Note: the PDK is modified. The flow below ran on ASAP7 with modified .lib files, in which the cells' delays, pin capacitances and power were randomly rescaled. The results are therefore not those of the original ASAP7. The other PDK files (.lef, .gds, wire RC) are unchanged.

$ cat src/rtl/round_robin_arbiter.sv
// Round-robin arbiter with optional grant locking.
// The grant is purely combinational from the request vector and the stored
// priority pointer. A granted requester can hold its grant across cycles by
// asserting lock_i. Priority then rotates to the index after the released grant.
module round_robin_arbiter #(
    parameter int NUM_REQ = 4
) (
    input  logic                       clk_i,
    input  logic                       arst_ni,
    input  logic                       allow_i,
    input  logic [NUM_REQ-1:0]         req_i,
    input  logic                       lock_i,
    output logic [NUM_REQ-1:0]         gnt_o,
    output logic [$clog2(NUM_REQ)-1:0] gnt_idx_o,
    output logic                       gnt_valid_o
);

    localparam int IDX_W = $clog2(NUM_REQ);

    typedef enum logic {
        IDLE,
        LOCKED
    } state_e;

    state_e           state_q, state_d;
    logic [IDX_W-1:0] ptr_q, ptr_d;
    logic [IDX_W-1:0] lock_idx_q, lock_idx_d;

    logic             effLocked;
    logic             scanHit;
    logic [IDX_W-1:0] scanIdx;
    logic             selValid;
    logic [IDX_W-1:0] selIdx;

    // Advance an index by one, wrapping at NUM_REQ so non-power-of-two sizes stay in range
    function automatic logic [IDX_W-1:0] incIdx(input logic [IDX_W-1:0] x);
        return (x == IDX_W'(NUM_REQ - 1)) ? '0 : x + 1'b1;
    endfunction

    // Rotating priority scan: first set request starting at ptr_q and wrapping around
    always_comb begin
        int cand;
        scanHit = 1'b0;
        scanIdx = '0;
        cand    = 0;
        for (int k = 0; k < NUM_REQ; k++) begin
            cand = int'(ptr_q) + k;
            if (cand >= NUM_REQ) begin
                cand = cand - NUM_REQ;
            end
            if (!scanHit && req_i[IDX_W'(cand)]) begin
                scanHit = 1'b1;
                scanIdx = IDX_W'(cand);
            end
        end
    end

    // A lock only takes effect while its owner is still requesting
    always_comb begin
        effLocked = (state_q == LOCKED) && req_i[lock_idx_q];
        selIdx    = effLocked ? lock_idx_q : scanIdx;
        selValid  = allow_i && (effLocked || scanHit);
    end

    // Decode the selected index into the one-hot grant and its companions
    always_comb begin
        gnt_o = '0;
        for (int i = 0; i < NUM_REQ; i++) begin
            gnt_o[i] = selValid && (selIdx == IDX_W'(i));
        end
        gnt_idx_o   = selValid ? selIdx : '0;
        gnt_valid_o = |gnt_o;
    end

    // Next-state: only an actual grant moves the pointer or the lock state
    always_comb begin
        state_d    = state_q;
        ptr_d      = ptr_q;
        lock_idx_d = lock_idx_q;
        if (selValid) begin
            if (effLocked) begin
                if (!lock_i) begin
                    state_d = IDLE;
                    ptr_d   = incIdx(lock_idx_q);
                end
            end else if (lock_i) begin
                state_d    = LOCKED;
                lock_idx_d = scanIdx;
            end else begin
                state_d = IDLE;
                ptr_d   = incIdx(scanIdx);
            end
        end
    end

    // State registers with asynchronous active-low reset back to fixed priority
    always_ff @(posedge clk_i or negedge arst_ni) begin
        if (!arst_ni) begin
            state_q    <= IDLE;
            ptr_q      <= '0;
            lock_idx_q <= '0;
        end else begin
            state_q    <= state_d;
            ptr_q      <= ptr_d;
            lock_idx_q <= lock_idx_d;
        end
    end

endmodule

$ cat config.mk
export PLATFORM = asap7
export DESIGN_NAME = round_robin_arbiter
export DESIGN_NICKNAME = d
export VERILOG_FILES = /design/src/rtl/round_robin_arbiter.sv
export SDC_FILE = /design/constraint.sdc
export NUM_CORES = 1
export LEC_CHECK = 0
export BC_NLDM_LIB_FILES = /design/modified/asap7sc7p5t_AO_RVT_FF_nldm_211120.lib /design/modified/asap7sc7p5t_INVBUF_RVT_FF_nldm_220122.lib /design/modified/asap7sc7p5t_OA_RVT_FF_nldm_211120.lib /design/modified/asap7sc7p5t_SIMPLE_RVT_FF_nldm_211120.lib /design/modified/asap7sc7p5t_SEQ_RVT_FF_nldm_220123.lib
export BUFFER_PORTS_ARGS = -buffer_cell BUFx2_ASAP7_75t_R
export CORE_UTILIZATION = 47
export CORNER = BC
export DETAILED_ROUTE_END_ITERATION = 10
export PLACE_DENSITY = 0.75
export SYNTH_ARGS = -nofsm -noshare
export SYNTH_HDL_FRONTEND = slang
export SYNTH_SLANG_ARGS = --single-unit
$ cat constraint.sdc
# times in ps, capacitances in fF
create_clock -name clk_i -period 210 [get_ports clk_i]
set_input_delay 21 -clock clk_i [delete_from_list [all_inputs] [get_ports clk_i]]
set_output_delay 21 -clock clk_i [all_outputs]
set_load 5 [all_outputs]
$ cat asap7_excerpts/config.mk
# Some lines of asap7/config.mk
# The design's config.mk overrides what is set with ?=.
export DONT_USE_CELLS          = *x1p*_ASAP7* *xp*_ASAP7*
export DONT_USE_CELLS          += SDF* ICG*
export MIN_ROUTING_LAYER       ?= M2
export MIN_CLK_ROUTING_LAYER   ?= M4
export MAX_ROUTING_LAYER       ?= M7
$ cat asap7_excerpts/tech.lef
# Some lines of asap7/lef/asap7_tech_1x_201209.lef
LAYER M1
  TYPE ROUTING ;
  DIRECTION VERTICAL ;
  PITCH 0.036 ;
  WIDTH 0.018 ;
END M1
LAYER M2
  TYPE ROUTING ;
  DIRECTION HORIZONTAL ;
  WIDTH 0.018 ;
  PITCH 0.045 0.036 ;
END M2
LAYER M3
  TYPE ROUTING ;
  DIRECTION VERTICAL ;
  PITCH 0.036 ;
  WIDTH 0.018 ;
END M3
LAYER M4
  TYPE ROUTING ;
  DIRECTION HORIZONTAL ;
  PITCH 0.048 ;
  WIDTH 0.024 ;
END M4
LAYER M5
  TYPE ROUTING ;
  DIRECTION VERTICAL ;
  PITCH 0.048 ;
  WIDTH 0.024 ;
END M5
LAYER M6
  TYPE ROUTING ;
  DIRECTION HORIZONTAL ;
  PITCH 0.064 ;
  WIDTH 0.032 ;
END M6
LAYER M7
  TYPE ROUTING ;
  DIRECTION VERTICAL ;
  PITCH 0.064 ;
  WIDTH 0.032 ;
  TYPE ROUTING ;
  DIRECTION VERTICAL ;
END M7
# Some lines of asap7/lef/asap7sc7p5t_28_R_1x_220121a.lef
SITE asap7sc7p5t
  CLASS CORE ;
  SIZE 0.054 BY 0.270 ;
END asap7sc7p5t
$ cat asap7_excerpts/setRC.tcl
# Some lines of asap7/setRC.tcl
# kohm/um and fF/um, for estimates until the routed wires are extracted.
set_layer_rc -layer M2 -resistance 4.62311E-02 -capacitance 1.84542E-01
set_layer_rc -layer M3 -resistance 3.63251E-02 -capacitance 1.53955E-01
set_layer_rc -layer M4 -resistance 2.03083E-02 -capacitance 1.89434E-01
set_layer_rc -layer M5 -resistance 1.93005E-02 -capacitance 1.71593E-01
set_layer_rc -layer M6 -resistance 1.18619E-02 -capacitance 1.76146E-01
set_layer_rc -layer M7 -resistance 1.25311E-02 -capacitance 1.47030E-01
set_wire_rc -signal -resistance 3.23151E-02 -capacitance 1.73323E-01
set_wire_rc -clock -resistance 5.13971E-02 -capacitance 1.44549E-01
$ cat asap7_excerpts/modified/cells.lib
/* modified .lib: these are not the original PDK's values */
/* Excerpt of the modified library that the flow read. Cells: for some kinds of gate, the type with
   the most instances after synthesis (run 1). It also covers part of the worst setup path after
   layout (run 1). Delay tables are given for some arcs of that path, cut to the rows and columns
   near its slews and loads. Where several tables fit an arc's edges, the slowest sets its delay;
   tables that set no delay on this path are left out. The other tables are samples, cut to their
   first index points. All files have the units and conditions of the first. Everything else is left
   out. */
/* /design/modified/asap7sc7p5t_AO_RVT_FF_nldm_211120.lib (modified) */
library (asap7sc7p5t_AO_RVT_FF_nldm_211120) {
  delay_model : table_lookup;
  capacitive_load_unit (1,ff);
  leakage_power_unit : "1pW";
  time_unit : "1ps";
  voltage_unit : "1V";
  nom_voltage : 0.77;
  lu_table_template (delay_template_7x7_x1) {
    variable_1 : input_net_transition;
    variable_2 : total_output_net_capacitance;
  }
  cell (AOI21x1_ASAP7_75t_R) {
    area : 0.11664;
    leakage_power () {
      value : 121.997;
    }
    pin (Y) {
      direction : output;
      function : "(!A1 * !B) + (!A2 * !B)";
      timing () {
        related_pin : "A1";
        timing_sense : negative_unate;
        timing_type : combinational;
        cell_rise (delay_template_7x7_x1) {
          index_1 ("10, 20");
          index_2 ("0.72, 1.44");
          values ( \
            "8.70515, 10.8744", \
            "10.2828, 12.8404" \
          );
        }
      }
    }
    pin (A1) {
      direction : input;
      capacitance : 1.42576;
      rise_capacitance : 1.40677;
      fall_capacitance : 1.42576;
    }
    pin (A2) {
      direction : input;
      capacitance : 1.25324;
      rise_capacitance : 1.25217;
      fall_capacitance : 1.25324;
    }
    pin (B) {
      direction : input;
      capacitance : 1.42786;
      rise_capacitance : 1.42786;
      fall_capacitance : 1.425;
    }
  }
}
/* /design/modified/asap7sc7p5t_INVBUF_RVT_FF_nldm_220122.lib (modified) */
library (asap7sc7p5t_INVBUF_RVT_FF_nldm_211120) {
  lu_table_template (delay_template_7x7_x1) {
    variable_1 : input_net_transition;
    variable_2 : total_output_net_capacitance;
  }
  cell (BUFx3_ASAP7_75t_R) {
    area : 0.08748;
    pin (Y) {
      direction : output;
      function : "A";
      timing () {
        related_pin : "A";
        timing_sense : positive_unate;
        timing_type : combinational;
        cell_rise (delay_template_7x7_x1) {
          index_1 ("10, 20");
          index_2 ("1.44, 2.88, 5.76");
          values ( \
            "16.4098, 18.472, 22.0805", \
            "19.7819, 21.8688, 25.493" \
          );
        }
      }
    }
    pin (A) {
      direction : input;
      capacitance : 0.832216;
      rise_capacitance : 0.832039;
      fall_capacitance : 0.832216;
    }
  }
  cell (BUFx6f_ASAP7_75t_R) {
    area : 0.1458;
    leakage_power () {
      value : 574.046;
    }
    pin (Y) {
      direction : output;
      function : "A";
    }
    pin (A) {
      direction : input;
      capacitance : 1.59979;
      rise_capacitance : 1.59979;
      fall_capacitance : 1.59554;
    }
  }
  cell (INVx1_ASAP7_75t_R) {
    area : 0.04374;
    leakage_power () {
      value : 43.7057;
    }
    pin (Y) {
      direction : output;
      function : "!A";
      timing () {
        related_pin : "A";
        timing_sense : negative_unate;
        timing_type : combinational;
        cell_rise (delay_template_7x7_x1) {
          index_1 ("5, 10");
          index_2 ("0.72, 1.44, 2.88");
          values ( \
            "4.73622, 6.5371, 10.0635", \
            "6.08402, 8.07062, 11.5811" \
          );
        }
      }
    }
    pin (A) {
      direction : input;
      capacitance : 0.560647;
      rise_capacitance : 0.560616;
      fall_capacitance : 0.560647;
    }
  }
}
/* /design/modified/asap7sc7p5t_OA_RVT_FF_nldm_211120.lib (modified) */
library (asap7sc7p5t_OA_RVT_FF_nldm_211120) {
  lu_table_template (delay_template_7x7_x1) {
    variable_1 : input_net_transition;
    variable_2 : total_output_net_capacitance;
  }
  power_lut_template (power_template_7x7_x1) {
    variable_1 : input_transition_time;
    variable_2 : total_output_net_capacitance;
  }
  cell (OA211x2_ASAP7_75t_R) {
    area : 0.11664;
    pin (Y) {
      direction : output;
      function : "(A1 * B * C) + (A2 * B * C)";
      timing () {
        related_pin : "B";
        timing_sense : positive_unate;
        timing_type : combinational;
        when : "(A1 * A2 * C)";
        cell_fall (delay_template_7x7_x1) {
          index_1 ("5, 10");
          index_2 ("2.88, 5.76");
          values ( \
            "34.4243, 39.9577", \
            "36.3364, 41.8826" \
          );
        }
      }
    }
    pin (A1) {
      direction : input;
      capacitance : 0.579048;
      rise_capacitance : 0.574204;
      fall_capacitance : 0.579048;
    }
    pin (A2) {
      direction : input;
      capacitance : 0.610348;
      rise_capacitance : 0.609972;
      fall_capacitance : 0.610348;
    }
    pin (B) {
      direction : input;
      capacitance : 0.467608;
      rise_capacitance : 0.467608;
      fall_capacitance : 0.460411;
    }
    pin (C) {
      direction : input;
      capacitance : 0.478569;
      rise_capacitance : 0.478569;
      fall_capacitance : 0.469882;
    }
  }
  cell (OA21x2_ASAP7_75t_R) {
    area : 0.10206;
    leakage_power () {
      value : 181.141;
    }
    pin (Y) {
      direction : output;
      function : "(A1 * B) + (A2 * B)";
      internal_power () {
        related_pin : "B";
        when : "(!A1 * A2)";
        rise_power (power_template_7x7_x1) {
          index_1 ("5, 10");
          index_2 ("1.44, 2.88");
          values ( \
            "0.260898, 0.272972", \
            "0.253809, 0.265081" \
          );
        }
      }
    }
    pin (A1) {
      direction : input;
      capacitance : 0.661642;
      rise_capacitance : 0.652828;
      fall_capacitance : 0.661642;
    }
    pin (A2) {
      direction : input;
      capacitance : 0.693884;
      rise_capacitance : 0.693884;
      fall_capacitance : 0.69381;
    }
    pin (B) {
      direction : input;
      capacitance : 0.680863;
      rise_capacitance : 0.680863;
      fall_capacitance : 0.6733;
    }
  }
}
/* /design/modified/asap7sc7p5t_SIMPLE_RVT_FF_nldm_211120.lib (modified) */
library (asap7sc7p5t_SIMPLE_RVT_FF_nldm_250407) {
  lu_table_template (delay_template_7x7) {
    variable_1 : input_net_transition;
    variable_2 : total_output_net_capacitance;
  }
  power_lut_template (power_template_7x7) {
    variable_1 : input_transition_time;
    variable_2 : total_output_net_capacitance;
  }
  cell (AND3x1_ASAP7_75t_R) {
    area : 0.08748;
    cell_leakage_power : 149.599;
    leakage_power () {
      value : 149.599;
    }
    pin (Y) {
      direction : output;
      function : "(A * B * C)";
      timing () {
        related_pin : "A";
        timing_sense : positive_unate;
        timing_type : combinational;
        cell_rise (delay_template_7x7) {
          index_1 ("5, 10");
          index_2 ("0.72, 1.44, 2.88");
          values ( \
            "14.1103, 16.4036, 20.3195", \
            "15.2352, 17.5157, 21.4255" \
          );
        }
      }
    }
    pin (A) {
      direction : input;
      capacitance : 0.54879;
      rise_capacitance : 0.548034;
      fall_capacitance : 0.54879;
    }
    pin (B) {
      direction : input;
      capacitance : 0.514455;
      rise_capacitance : 0.514455;
      fall_capacitance : 0.505072;
    }
    pin (C) {
      direction : input;
      capacitance : 0.54215;
      rise_capacitance : 0.54215;
      fall_capacitance : 0.532122;
    }
  }
  cell (NAND2x1_ASAP7_75t_R) {
    area : 0.08748;
    cell_leakage_power : 79.5949;
    leakage_power () {
      value : 79.5949;
    }
    pin (Y) {
      direction : output;
      function : "(!A) + (!B)";
      timing () {
        related_pin : "A";
        timing_sense : negative_unate;
        timing_type : combinational;
        cell_fall (delay_template_7x7) {
          index_1 ("10, 20, 40, 80");
          index_2 ("0.72, 1.44, 2.88");
          values ( \
            "5.35191, 6.71742, 9.15612", \
            "6.2577, 7.83284, 10.6164", \
            "7.33425, 9.34087, 12.6955", \
            "8.16146, 10.8784, 15.3222" \
          );
        }
      }
    }
    pin (A) {
      direction : input;
      capacitance : 1.21925;
      rise_capacitance : 1.21925;
      fall_capacitance : 1.1812;
    }
    pin (B) {
      direction : input;
      capacitance : 1.22102;
      rise_capacitance : 1.2192;
      fall_capacitance : 1.22102;
    }
  }
  cell (NOR2x1_ASAP7_75t_R) {
    area : 0.08748;
    cell_leakage_power : 102.755;
    leakage_power () {
      value : 102.755;
    }
    pin (Y) {
      direction : output;
      function : "(!A * !B)";
      timing () {
        related_pin : "A";
        timing_sense : negative_unate;
        timing_type : combinational;
        cell_rise (delay_template_7x7) {
          index_1 ("5, 10");
          index_2 ("0.72, 1.44");
          values ( \
            "7.41358, 9.47765", \
            "8.74522, 10.8752" \
          );
        }
      }
    }
    pin (A) {
      direction : input;
      capacitance : 0.980496;
      rise_capacitance : 0.947475;
      fall_capacitance : 0.980496;
    }
    pin (B) {
      direction : input;
      capacitance : 0.993771;
      rise_capacitance : 0.993771;
      fall_capacitance : 0.992007;
    }
  }
  cell (OR3x1_ASAP7_75t_R) {
    area : 0.08748;
    cell_leakage_power : 112.85;
    leakage_power () {
      value : 112.85;
    }
    pin (Y) {
      direction : output;
      function : "(A) + (B) + (C)";
      timing () {
        related_pin : "A";
        timing_sense : positive_unate;
        timing_type : combinational;
        cell_fall (delay_template_7x7) {
          index_1 ("20, 40");
          index_2 ("1.44, 2.88");
          values ( \
            "28.5728, 33.5141", \
            "33.8401, 38.9087" \
          );
        }
      }
      internal_power () {
        related_pin : "C";
        rise_power (power_template_7x7) {
          index_1 ("5, 10, 20");
          index_2 ("0.72, 1.44");
          values ( \
            "0.346977, 0.358332", \
            "0.338339, 0.347368", \
            "0.330237, 0.338311" \
          );
        }
      }
    }
    pin (A) {
      direction : input;
      capacitance : 0.738675;
      rise_capacitance : 0.738675;
      fall_capacitance : 0.737288;
    }
    pin (B) {
      direction : input;
      capacitance : 0.692901;
      rise_capacitance : 0.67965;
      fall_capacitance : 0.692901;
    }
    pin (C) {
      direction : input;
      capacitance : 0.730283;
      rise_capacitance : 0.715474;
      fall_capacitance : 0.730283;
    }
  }
  cell (TIEHIx1_ASAP7_75t_R) {
    area : 0.04374;
    cell_leakage_power : 1.07241;
    leakage_power () {
      value : 1.07241;
    }
    pin (H) {
      direction : output;
      function : "1";
    }
  }
  cell (XNOR2x2_ASAP7_75t_R) {
    area : 0.16038;
    cell_leakage_power : 263.964;
    leakage_power () {
      value : 263.964;
    }
    pin (Y) {
      direction : output;
      function : "(A * B) + (!A * !B)";
      timing () {
        related_pin : "A";
        timing_sense : non_unate;
        timing_type : combinational;
        cell_rise (delay_template_7x7) {
          index_1 ("5, 10, 20");
          index_2 ("1.44, 2.88");
          values ( \
            "14.5147, 16.1019", \
            "15.3235, 16.9144", \
            "16.739, 18.328" \
          );
        }
      }
    }
    pin (A) {
      direction : input;
      capacitance : 1.00648;
      rise_capacitance : 1.00052;
      fall_capacitance : 1.00648;
    }
    pin (B) {
      direction : input;
      capacitance : 0.943336;
      rise_capacitance : 0.943336;
      fall_capacitance : 0.853942;
    }
  }
}
/* /design/modified/asap7sc7p5t_SEQ_RVT_FF_nldm_220123.lib (modified) */
library (asap7sc7p5t_SEQ_RVT_FF_nldm_220123) {
  lu_table_template (delay_template_7x7) {
    variable_1 : input_net_transition;
    variable_2 : total_output_net_capacitance;
  }
  power_lut_template (passive_power_template_7x1) {
    variable_1 : input_transition_time;
  }
  cell (DFFASRHQNx1_ASAP7_75t_R) {
    area : 0.37908;
    leakage_power () {
      value : 358.461;
    }
    pin (QN) {
      direction : output;
      function : "IQN";
      timing () {
        related_pin : "CLK";
        timing_sense : non_unate;
        timing_type : rising_edge;
        cell_rise (delay_template_7x7) {
          index_1 ("5, 10, 20");
          index_2 ("1.44, 2.88, 5.76");
          values ( \
            "41.2853, 47.2315, 57.1031", \
            "42.841, 48.7901, 58.6596", \
            "45.6034, 51.5519, 61.4245" \
          );
        }
      }
    }
    pin (CLK) {
      direction : input;
      capacitance : 0.427679;
      rise_capacitance : 0.427679;
      fall_capacitance : 0.427514;
      internal_power () {
        when : "(!D * !RESETN * !SETN * !QN)";
        rise_power (passive_power_template_7x1) {
          index_1 ("5, 10, 20");
          values ( \
            "0.431505, 0.425261, 0.419214" \
          );
        }
      }
    }
    pin (D) {
      direction : input;
      capacitance : 0.529915;
      rise_capacitance : 0.529915;
      fall_capacitance : 0.527434;
    }
    pin (RESETN) {
      direction : input;
      capacitance : 0.682473;
      rise_capacitance : 0.682473;
      fall_capacitance : 0.680258;
    }
    pin (SETN) {
      direction : input;
      capacitance : 0.989791;
      rise_capacitance : 0.987793;
      fall_capacitance : 0.989791;
    }
    ff (IQN,IQNN) {
      clear : "!SETN";
      clocked_on : "CLK";
      next_state : "!D";
      preset : "!RESETN";
    }
  }
}
# results with the modified .lib
Word level (Yosys, flattened, before mapping)
Index checks and enable logic that the tools add are counted.
Operators by class
  reductions and logical operators: 18
  eq/ne operators: 6
  muxes and demuxes: 36
  bitwise gates (word level): 2
  add/subtract/negate cells: 9
  magnitude comparators: 9
Operator list (count)
  two-way mux 2 bit: 15
  < comparator 2 x 4 -> 1 bit (second input constant): 4
  two-way mux 1 bit: 16
  binary-select mux 1 bit (select 2 bit): 5
  >= comparator 3 bit (second input constant): 3
  logical AND 1 bit: 9
  == test 2 bit (second input constant): 4
  subtractor 2 x 1 -> 2 bit (second input constant): 4
  adder 2 x 2 -> 3 bit (second input constant): 2
  adder 2 x 1 -> 2 bit (second input constant): 2
  AND reduction 2 bit: 2
  OR reduction 4 bit: 1
  adder 2 x 1 -> 3 bit (second input constant): 1
  >= comparator 2 x 3 -> 1 bit (second input constant): 1
  logical NOT 1 bit: 3
  < comparator 2 x 3 -> 1 bit (second input constant): 1
  AND reduction 3 bit: 1
  == test 2 x 1 -> 1 bit (second input constant): 1
  logical NOT 2 bit: 1
  != test 2 bit (second input constant): 1
  NOT 1 bit: 2
  logical OR 1 bit: 1
Word-level totals
  input port bits: 8
  register bits: 5
  output and inout port bits: 7
  word-level logic and storage cells: 83

Logic depth before layout (Yosys ltp)
Gate-level depths: netlist (run 1).
  word-level depth: 19
  gate-level depth with buffers: 7

Worst setup path after synthesis (run 1)
OpenSTA, ideal clock, no wires.
  kind: flip-flop to output port
  start point: register lock_idx_q[1]
  end point: output port gnt_o[2]
  stages on the path, launching flop included: 7
  arrival: 201.1 ps
  required time: 189.0 ps
  setup slack: -12.1 ps
  cell sequence: DFFASRHQNx1 BUFx6f NAND2x1 OA211x2 OR3x2 OR3x1 AOI21x1
On the way
  cells in the longest elaborated chain, start to end: 6
Ends and longest elaborated chain
  start: declaration: RTL line 27  | logic [IDX_W-1:0] lock_idx_q, lock_idx_d;
  start signal: assignment: RTL line 105  | lock_idx_q <= lock_idx_d;
  binary-select mux 1 bit (select 2 bit): RTL line 60  | effLocked = (state_q == LOCKED) && req_i[lock_idx_q];
  two-way mux 1 bit (implied by the code): RTL line 60
  logical AND 1 bit: RTL line 60
  two-way mux 2 bit / logical OR 1 bit (equally long branches): RTL line 61, 62
  == test 2 bit / logical AND 1 bit (equally long branches): RTL line 69, 62
  logical AND 1 bit *: RTL line 69  | gnt_o[i] = selValid && (selIdx == IDX_W'(i));
  end: declaration: RTL line 13  | output logic [NUM_REQ-1:0] gnt_o,
Every way passes the cells marked *; elsewhere a longest branch is shown, timed or not. The select of a mux whose other input is x is not followed.

Final worst setup path (run 1)
Same ends and word-level chain as after synthesis.

Cells and area after synthesis (run 1), for the excerpt's cell types
Instances and area
  OR3x1: count 8, total area 0.700 sq um
  OA21x2: count 6, total area 0.612 sq um
  NOR2x1: count 6, total area 0.525 sq um
  DFFASRHQNx1: count 5, total area 1.895 sq um
  NAND2x1: count 5, total area 0.437 sq um
  INVx1: count 5, total area 0.219 sq um
  OA211x2: count 4, total area 0.467 sq um
  AND3x1: count 4, total area 0.350 sq um
  AOI21x1: count 2, total area 0.233 sq um
  XNOR2x2: count 1, total area 0.160 sq um
  BUFx6f: count 1, total area 0.146 sq um
  BUFx3: count 1, total area 0.087 sq um
  TIEHIx1: count 1, total area 0.044 sq um
  types not in the excerpt (12): count 16, total area 2.202 sq um
  total: count 65, total area 8.077 sq um

Cell delays on the worst setup path of the routed design (run 1)
Loads are pin plus wire capacitance. Wire resistance can move a delay away from a plain table lookup.
Start of the path
  kind: flip-flop to output port
  launch clock arrival: 33.4 ps
Arc by arc
  DFFASRHQNx1: arc CLK to QN, edge in and out rise to rise, input wire delay 0.0 ps, input slew 10.6 ps, load 4.64 fF, arc delay 54.9 ps
  NAND2x1: arc A to Y, edge in and out rise to fall, input wire delay 0.2 ps, input slew 39.7 ps, load 0.52 fF, arc delay 6.8 ps
  OA211x2: arc B to Y, edge in and out fall to fall, input wire delay 0.0 ps, input slew 7.4 ps, load 3.28 fF, arc delay 36.0 ps
  OR3x2: arc C to Y, edge in and out fall to fall, input wire delay 0.3 ps, input slew 19.4 ps, load 5.20 fF, arc delay 38.8 ps
  OR3x1: arc A to Y, edge in and out fall to fall, input wire delay 0.6 ps, input slew 24.4 ps, load 1.79 fF, arc delay 30.8 ps
  AOI21x1: arc A1 to Y, edge in and out fall to rise, input wire delay 0.3 ps, input slew 16.7 ps, load 0.91 fF, arc delay 10.4 ps
  BUFx3: arc A to Y, edge in and out rise to rise, input wire delay 0.1 ps, input slew 14.8 ps, load 5.11 fF, arc delay 22.7 ps
End of the path
  arrival: 235.7 ps
  required time: 189.0 ps
  setup slack: -46.7 ps

# results with the modified .lib
==> results of run 1 <==
critical path, cell delays in order (launching register included):
cell	delay (ps)
DFFASRHQNx1	55
NAND2x1	7
OA211x2	36
OR3x2	39
OR3x1	31
AOI21x1	10
BUFx3	23
sequential cells by signal, summed over array words and instances (netlist names):
| register | cells |
|---|---|
| lock_idx_q | 2 |
| state_q | 1 |
| ptr_q | 2 |
what timing repair did:
action                     in CTS  in global routing
hold buffers                    2                  0
resized for setup              12                  1
pin swaps                       4                  7
cloned                          0                  0
setup endpoints to repair       6                 10
hold endpoints to repair        5                  0
setup buffers                   3                  1
cell type report:
class                   count  area (sq um)
well taps                  30         0.875
repair buffers             29          2.74
clock buffers               3         0.219
multi-input cells          51          5.69
clock inverters             1        0.0437
tie cells                   5         0.219
fillers                   110          4.67
flip-flops and latches      5          1.90
inverters                   6         0.277
layer usage:
metal  GRT usage  wire, microns
M7             0              0
M5        0.0206              4
M4        0.0236             19
M6             0              0
M3         0.143            100
M2         0.118             56
where the power goes:
part	internal [mW]	total, mW	leakage, nW	switching, mW
Clock	0.0174	0.0310	0.309	0.0136
Combinational	0.168	0.306	11.3	0.138
Sequential	0.0709	0.0890	1.11	0.0181
Total	0.256	0.426	12.7	0.170
Yosys cell counts (all sizes together):
library cell / number
OR3: 9
NAND2: 7
INV: 6
NOR2: 6
OA21: 6
DFFASRHQN: 5
AND3: 4
OA211: 4
AO21: 2
AOI21: 2
BUF: 2
OA22: 2
OAI21: 2
AO211: 1
AO32: 1
NOR3: 1
OAI22: 1
OR4: 1
TIEHI: 1
XNOR2: 1
XOR2: 1
logic make-up after synthesis:
| kind of cell | after synthesis |
|---|---|
| AOI/OAI and AO/OA | 21 |
| xor gates and xnor gates | 2 |
| buffers and inverters | 8 |
| DFF | 5 |
| other | 1 |
| and+or+nand+nor | 28 |
worst max-delay path by stage:
stage                  startpoint       end
floorplan           lock_idx_q[1]  gnt_o[3]
global placement    lock_idx_q[1]  gnt_o[3]
detailed placement  lock_idx_q[1]  gnt_o[2]
CTS                 lock_idx_q[1]  gnt_o[2]
global route        lock_idx_q[1]  gnt_o[2]
finish              lock_idx_q[1]  gnt_o[2]
metrics by stage:
step | area, sq um | power (mW) | setup TNS (ps) | instances
2_1_floorplan | 8.25 | 0.306 | -28.6 | 69
3_3_place_gp | 10.9 | 0.359 | -28.6 | 121
3_5_place_dp | 10.9 | 0.362 | -46.6 | 121
4_1_cts | 12.0 | 0.426 | -278 | 130
5_1_grt | 12.0 | 0.438 | -294 | 130
6_report | 12.0 | 0.426 | -246 | 130
==> flow_metrics.py, run 1 <==
metrics = {
    "yosys": {
        "synth_adder_area_share": 0,
        "yosys.area_share.xor_xnor": 0.0397,
        "seq_area_frac_synth": 0.235,
        "synth-simple-area-share": 0.347,
        "ys_types": 25,
        "synth_comb_area_leader": "simple AND/OR/NAND/NOR gates",
        "avgSynthCellArea_sq_um": 0.124,
        "yosysTopAreaCell": "DFFASRHQNx1",
        "synth_compound_area_frac": 0.310,
        "ys_top_cells_by_area": "DFFASRHQNx1, OR3x1, OA21x2",
        "yosysTopAreaCellShare": 0.235,
        "netlist_instances": 65,
        "synth-seq-cells": 5,
        "yosys_warnings": 1,
        "netlist_area_sq_um": 8.08,
    },
    "pwr": {
        "leakagePower_nw": 12.7,
        "pwr_density_cell_nw_per_um2": 35600,
        "ir_drop_v": 0.00977,
    },
    "setup_path": {
        "crit_path_end_kind": "primary output",
        "cp_max_fo": 6,
        "timing.rr.start": "lock_idx_q[1]",
        "crit_required_ps": 189,
        "rr_worst_depth": 7,
        "reg2reg_slack_ps": -1,
        "reg2reg_to": "lock_idx_q[0]",
        "cp-start-kind": "register",
        "cp.arrival_ps": 236,
        "criticalPathCategory": "reg2out",
    },
    "global_route": {
        "grt_max_degree": 8,
        "grt.total_usage": 0.0632,
        "grt.overflow.total": 0,
        "grt_first_pass_wirelength_microns": 290,
        "first_global_vias": 718,
    },
    "job": {
        "max-cap-violations": 0,
    },
    "final_layout": {
        "fin_nets": 109,
        "mostFrequentLayoutCells": "BUFx2, BUFx3, OR3x1",
        "diodes": 0,
        "drive_gt1_frac": 0.530,
        "area_growth_pct": 48.0,
        "fin_util": 0.719,
    },
    "clock_tree": {
        "insertion_delay_ps": 33,
        "cts_made_buffers": 3,
        "htreeDepth": 1,
        "cts_sinks": 5,
        "clock_tree.root_cell": "BUFx2",
        "cts_tree": "built",
        "clk_pin_slew_worst_paths_ps": 11,
        "cts.path.max_buffers": 2,
    },
    "die": {
        "coreArea_sq_um": 16.6,
        "io_pins": 15,
        "rows": 15,
        "die-area_sq_um": 37.8,
        "die_w_microns": 6.15,
        "start_util": 0.486,
        "die_y_microns": 6.15,
    },
    "placement": {
        "preCtsSetupSlack_ps": -15.4,
        "gp_congestion": 0.474,
        "dp_hpwl_microns": 145,
        "portBuffers": 14,
    },
    "min_path": {
        "hold_depth": 3,
        "min_to": "state_q",
        "hp-start": "lock_i",
        "hold_path_class": "in2reg",
    },
    "drt": {
        "wl_per_cell_microns": 1.38,
        "drt-total-wl_microns": 179,
        "drc": 0,
        "antenna_left": 0,
        "dr.first_iter.drc_count": 20,
        "drt-pass1-iter-count": 2,
        "vias_per_cell": 5.67,
        "via_count": 737,
    },
    "sta": {
        "hold_viol": 0,
        "fin_hold_ws_ps": 12.7,
        "setup_viol": 9,
        "finalMaxSlewViolations": 0,
        "layout_setup_ws_ps": -46.7,
        "post-route-period-util": 1.22,
        "maxSlewHeadroom": 0.854,
        "max_freq_mhz": 3900,
        "layout_min_cycle_time_ps": 257,
        "rsz0062_at_grt": "true",
        "worstMarginPinSlew_ps": 46.7,
        "skew_ps": 1.78,
    },
    "status": {
        "status": "complete, but fails checks",
        "violations": "negative setup slack",
    },
}
No activity file was read; power rests on OpenSTA's default activity.
==> inputs of run 2 (changes only) <==
--- a/config.mk
+++ b/config.mk
@@ -10,7 +10,7 @@
 export CORE_UTILIZATION = 47
 export CORNER = BC
 export DETAILED_ROUTE_END_ITERATION = 10
-export PLACE_DENSITY = 0.75
+export PLACE_DENSITY = 0.73
 export SYNTH_ARGS = -nofsm -noshare
 export SYNTH_HDL_FRONTEND = slang
 export SYNTH_SLANG_ARGS = --single-unit
# results with the modified .lib
==> run 2 against run 1 <==
Against the previous run: the flow still finishes with violations (negative setup slack); via count increased by 0.27%; setup slack got worse by 3.4 ps; sequential cell count unchanged; register-to-register slack got worse by 14 ps; utilization rose by 1.2 points; final cell count is 0.77% higher.
==> flow_metrics.py, run 2 (synthesis gave the netlist of run 1 again) <==
metrics = {
    "status": {
        "status": "complete, but fails checks",
        "violations": "negative setup slack",
    },
    "clock_tree": {
        "htreeDepth": 1,
        "insertion_delay_ps": 35,
        "clk_pin_slew_worst_paths_ps": 11,
        "cts_made_buffers": 3,
        "cts_tree": "built",
        "cts_sinks": 5,
        "cts.path.max_buffers": 2,
        "clock_tree.root_cell": "BUFx2",
    },
    "sta": {
        "finalMaxSlewViolations": 0,
        "finalSetupTns_ps": -289,
        "skew_ps": 1.93,
        "layout_setup_ws_ps": -50.1,
        "maxSlewHeadroom": 0.870,
        "layout_min_cycle_time_ps": 260,
        "post-route-period-util": 1.24,
        "hold_viol": 0,
        "rsz0062_at_grt": "true",
        "fin_hold_ws_ps": 10.9,
        "max_freq_mhz": 3850,
        "setup_viol": 9,
        "worstMarginPinSlew_ps": 41.5,
    },
    "die": {
        "die_y_microns": 6.15,
        "die-area_sq_um": 37.8,
        "io_pins": 15,
        "die_w_microns": 6.15,
        "start_util": 0.486,
        "rows": 15,
        "coreArea_sq_um": 16.6,
    },
    "setup_path": {
        "crit_start": "lock_idx_q[1]",
        "cp.arrival_ps": 239,
        "crit_path_end_kind": "primary output",
        "crit_required_ps": 189,
        "timing.rr.start": "lock_idx_q[1]",
        "cp_max_fo": 6,
        "criticalPathCategory": "reg2out",
        "cp-start-kind": "register",
    },
    "drt": {
        "antenna_left": 0,
        "vias_per_cell": 5.64,
        "dr.first_iter.drc_count": 30,
        "m4_length_microns": 22,
        "wl_per_cell_microns": 1.44,
        "drc": 0,
        "drt-total-wl_microns": 189,
        "wl_m2_microns": 62,
        "wl_m3_microns": 93,
        "drt-pass1-iter-count": 2,
        "via_count": 739,
    },
    "placement": {
        "dpl_cell_area_sq_um": 10.9,
        "post-place-cells": 121,
        "portBuffers": 14,
        "gp_congestion": 0.508,
        "dp_hpwl_microns": 141,
    },
    "final_layout": {
        "fin_util": 0.732,
        "reg_top3": "lock_idx_q: 2 flops, ptr_q: 2 flops, state_q: 1 flops",
        "drive_gt1_frac": 0.535,
        "diodes": 0,
        "mostFrequentLayoutCells": "BUFx2, BUFx3, OR3x1, BUFx6f",
        "fin_nets": 110,
        "final_area_sq_um": 12.2,
        "area_growth_pct": 50.5,
        "fillers": 92,
        "final_common_cell": "BUFx2",
        "final_cells": 131,
    },
    "pwr": {
        "pwr_density_cell_nw_per_um2": 36100,
        "leakagePower_nw": 13.2,
        "ir_drop_v": 0.00777,
    },
    "global_route": {
        "grt_first_pass_wirelength_microns": 304,
        "first_global_vias": 705,
        "grt.total_usage": 0.0672,
        "grt_max_degree": 8,
        "grt.overflow.total": 0,
    },
    "min_path": {
        "hold_path_class": "in2reg",
        "hp-start": "lock_i",
    },
    "job": {
        "max-cap-violations": 0,
    },
}
==> run 2: per-stage QoR <==
stage	total power, mW	setup slack [ps]
after floorplan	0.306	-11.6
after global placement	0.360	-10.8
after detailed placement	0.363	-13.7
after CTS	0.424	-47.1
after global routing	0.452	-55.8
final	0.439	-50.1
==> run 2: worst paths after layout <==
path                                 end  slack [ps]  cells after the start
setup / recovery                gnt_o[2]         -50                      6
hold / removal                   state_q          11                      3
setup reg to reg           lock_idx_q[1]         -15                      8
hold reg to reg                  state_q          46                      1
max in group asynchronous  lock_idx_q[0]         185                      3
min in group asynchronous        state_q          12                      3
==> run 2: routing by layer <==
metal  part of all wire  GRT usage  up-vias
M1                    -          -      299
M2                 0.33      0.129      386
M3                 0.49      0.139       42
M4                 0.12     0.0260       12
M5                0.053     0.0352        0
M6                    0          0        0
M7                    0          0        -
==> run 2: area by class of cell <==
type / instances / area [sq um] / area share
Multi-Input combinational cell: 51 / 5.69 / 0.468
Timing Repair Buffer: 30 / 2.95 / 0.242
Inverter: 6 / 0.277 / 0.0228
Clock inverter: 1 / 0.0437 / 0.00360
Tie cell: 5 / 0.219 / 0.0180
Clock buffer: 3 / 0.219 / 0.0180
Sequential cell: 5 / 1.90 / 0.156
Tap cell: 30 / 0.875 / 0.0719
==> run 2: timing repair <==
item,in CTS,in global routing
endpoints found under the hold margin,5,0
pin swaps,3,8
setup buffers,3,3
gates resized for setup,9,2
hold buffers,2,0
setup endpoints to repair,6,9
==> run 2: critical path, stage by stage, from the launching register on <==
cell and delay [ps]:
DFFASRHQNx1 56, NAND2x1 8, OA211x2 37, OR3x2 39, OR3x1 29, AOI21x1 11
BUFx3 23
==> run 2: power by group <==
group | internal, mW | switching, mW
clock | 0.0175 | 0.0152
combinational | 0.174 | 0.143
sequential | 0.0709 | 0.0176
total | 0.263 | 0.176
==> inputs of run 3 (changes only) <==
--- a/config.mk
+++ b/config.mk
@@ -11,6 +11,7 @@
 export CORNER = BC
 export DETAILED_ROUTE_END_ITERATION = 10
 export PLACE_DENSITY = 0.73
+export SKIP_LAST_GASP = 1
 export SYNTH_ARGS = -nofsm -noshare
 export SYNTH_HDL_FRONTEND = slang
 export SYNTH_SLANG_ARGS = --single-unit
# results with the modified .lib
==> run 3 against run 2 <==
Against the previous run: the run still ends with negative setup slack unresolved; clock skew fell by 0.29 ps; global-route usage unchanged; register-to-register slack is essentially flat; final cell count stayed put; sequential cell count did not move; clock-buffer cell count did not move; critical endpoint unchanged.
==> flow_metrics.py, run 3 (synthesis gave the netlist of run 1 again) <==
metrics = {
    "status": {
        "status": "complete, but fails checks",
        "violations": "negative setup slack",
    },
    "pwr": {
        "pwr_density_cell_nw_per_um2": 36100,
        "ir_drop_v": 0.00773,
        "leakagePower_nw": 13.1,
        "p_total_mw": 0.437,
    },
    "drt": {
        "drt-total-wl_microns": 187,
        "vias_per_cell": 5.66,
        "drt-pass1-iter-count": 2,
        "dr.first_iter.drc_count": 29,
        "wl_m2_microns": 60,
        "wl_m3_microns": 92,
        "m4_length_microns": 23,
        "drc": 0,
        "via_count": 742,
        "wl_per_cell_microns": 1.43,
        "antenna_left": 0,
    },
    "setup_path": {
        "cp-start-kind": "register",
        "worst-path-buf-inv": 1,
        "critPathSlowestCell": "DFFASRHQNx1",
        "criticalPathCategory": "reg2out",
        "cp.arrival_ps": 238,
        "crit_required_ps": 189,
        "cp_max_fo": 6,
        "crit_chain": "NAND2x1 > OA211x2 > OR3x2 > OR3x1 > AOI21x1 > BUFx3",
        "cp_top_family": "simple AND/OR/NAND/NOR gates",
        "crit_path_end_kind": "primary output",
        "slowest_delay_ps": 56,
    },
    "global_route": {
        "grt.overflow.total": 0,
        "grt_first_pass_wirelength_microns": 304,
        "grt.total_usage": 0.0672,
        "first_global_vias": 706,
        "grt_max_degree": 8,
    },
    "final_layout": {
        "area_growth_pct": 49.8,
        "diodes": 0,
        "multiInputGateArea_sq_um": 5.63,
        "seq_area_sq_um": 1.90,
        "mostFrequentLayoutCells": "BUFx2, BUFx3, OR3x1, BUFx6f",
        "fin_util": 0.728,
        "fin_nets": 110,
        "fillers": 93,
        "final_cells": 131,
        "reg_top3": "lock_idx_q: 2 flops, ptr_q: 2 flops, state_q: 1 flops",
        "final_common_cell": "BUFx2",
        "drive_gt1_frac": 0.525,
    },
    "sta": {
        "setup_viol": 9,
        "finalMaxSlewViolations": 0,
        "rsz0062_at_grt": "true",
        "skew_ps": 1.64,
        "max_freq_mhz": 3850,
        "hold_viol": 0,
        "post-route-period-util": 1.24,
        "worstMarginPinSlew_ps": 41.4,
        "layout_min_cycle_time_ps": 259,
        "maxSlewHeadroom": 0.870,
        "layout_setup_ws_ps": -49.4,
    },
    "placement": {
        "post-place-cells": 121,
        "portBuffers": 14,
        "dp_hpwl_microns": 141,
        "gp_congestion": 0.508,
    },
    "clock_tree": {
        "cts_tree": "built",
        "cts_made_buffers": 3,
        "cts.path.max_buffers": 2,
        "cts_sinks": 5,
        "insertion_delay_ps": 34,
        "clk_pin_slew_worst_paths_ps": 11,
        "clock_tree.root_cell": "BUFx2",
        "htreeDepth": 1,
    },
    "die": {
        "rows": 15,
        "coreArea_sq_um": 16.6,
        "die_y_microns": 6.15,
        "die_w_microns": 6.15,
        "io_pins": 15,
        "die-area_sq_um": 37.8,
        "start_util": 0.486,
    },
    "min_path": {
        "hold_path_class": "in2reg",
    },
    "job": {
        "max-cap-violations": 0,
    },
}
## run 3: worst min-delay path, delay by kind of cell
kind                   cells  cell delay [ps]
AOI/OAI and AO/OA          1                7
and+or+nand+nor            1               10
buffers and inverters      1               18
## run 3: repair_timing
action	CTS	global route
hold buffers	2	0
setup buffers	3	3
resized for setup	9	1
pin swaps	3	8
endpoints found under the setup margin	6	9
hold endpoints to repair	5	0
## run 3: metal layers
layer | GRT usage | vias to the layer above | part of all wire
M7 | 0 | - | 0
M6 | 0 | 0 | 0
M5 | 0.0352 | 0 | 0.053
M4 | 0.0260 | 12 | 0.12
M3 | 0.139 | 48 | 0.49
M2 | 0.129 | 383 | 0.32
M1 | - | 299 | -
## run 3: cell type report
cell class | count | share of cell area
timing repair buffer | 30 | 0.243
clock buffer | 3 | 0.0181
tap | 30 | 0.0723
multi-input combinational | 51 | 0.465
inverter | 6 | 0.0229
tie | 5 | 0.0181
clock inverter | 1 | 0.00361
sequential | 5 | 0.157
## run 3: final timing paths
path / from / end / slack, ps / cells past startpoint
hold reg to reg: state_q / state_q / 46 / 1
hold / removal: lock_i / state_q / 11 / 3
min in group asynchronous: arst_ni / state_q / 12 / 3
max in group asynchronous: arst_ni / lock_idx_q[0] / 185 / 3
setup / recovery: lock_idx_q[1] / gnt_o[2] / -49 / 6
setup reg to reg: lock_idx_q[1] / lock_idx_q[1] / -14 / 8
## run 3: per-stage QoR
stage | hold WS (ps) | worst slack (ps) | cell area (sq um) | TNS [ps]
floorplan | 3.76 | -11.6 | 8.25 | -28.6
global placement | 24.9 | -10.8 | 10.9 | -28.8
detailed placement | 24.8 | -13.7 | 10.9 | -42.1
CTS | 10.2 | -47.1 | 11.9 | -264
global route | 10.1 | -55.7 | 12.1 | -333
finish | 10.7 | -49.4 | 12.1 | -286
## run 3: report_power, final
part           total [mW]  switching, mW  internal (mW)
registers          0.0885         0.0176         0.0709
logic               0.316          0.142          0.174
clock network      0.0323         0.0149         0.0174
total               0.437          0.175          0.262
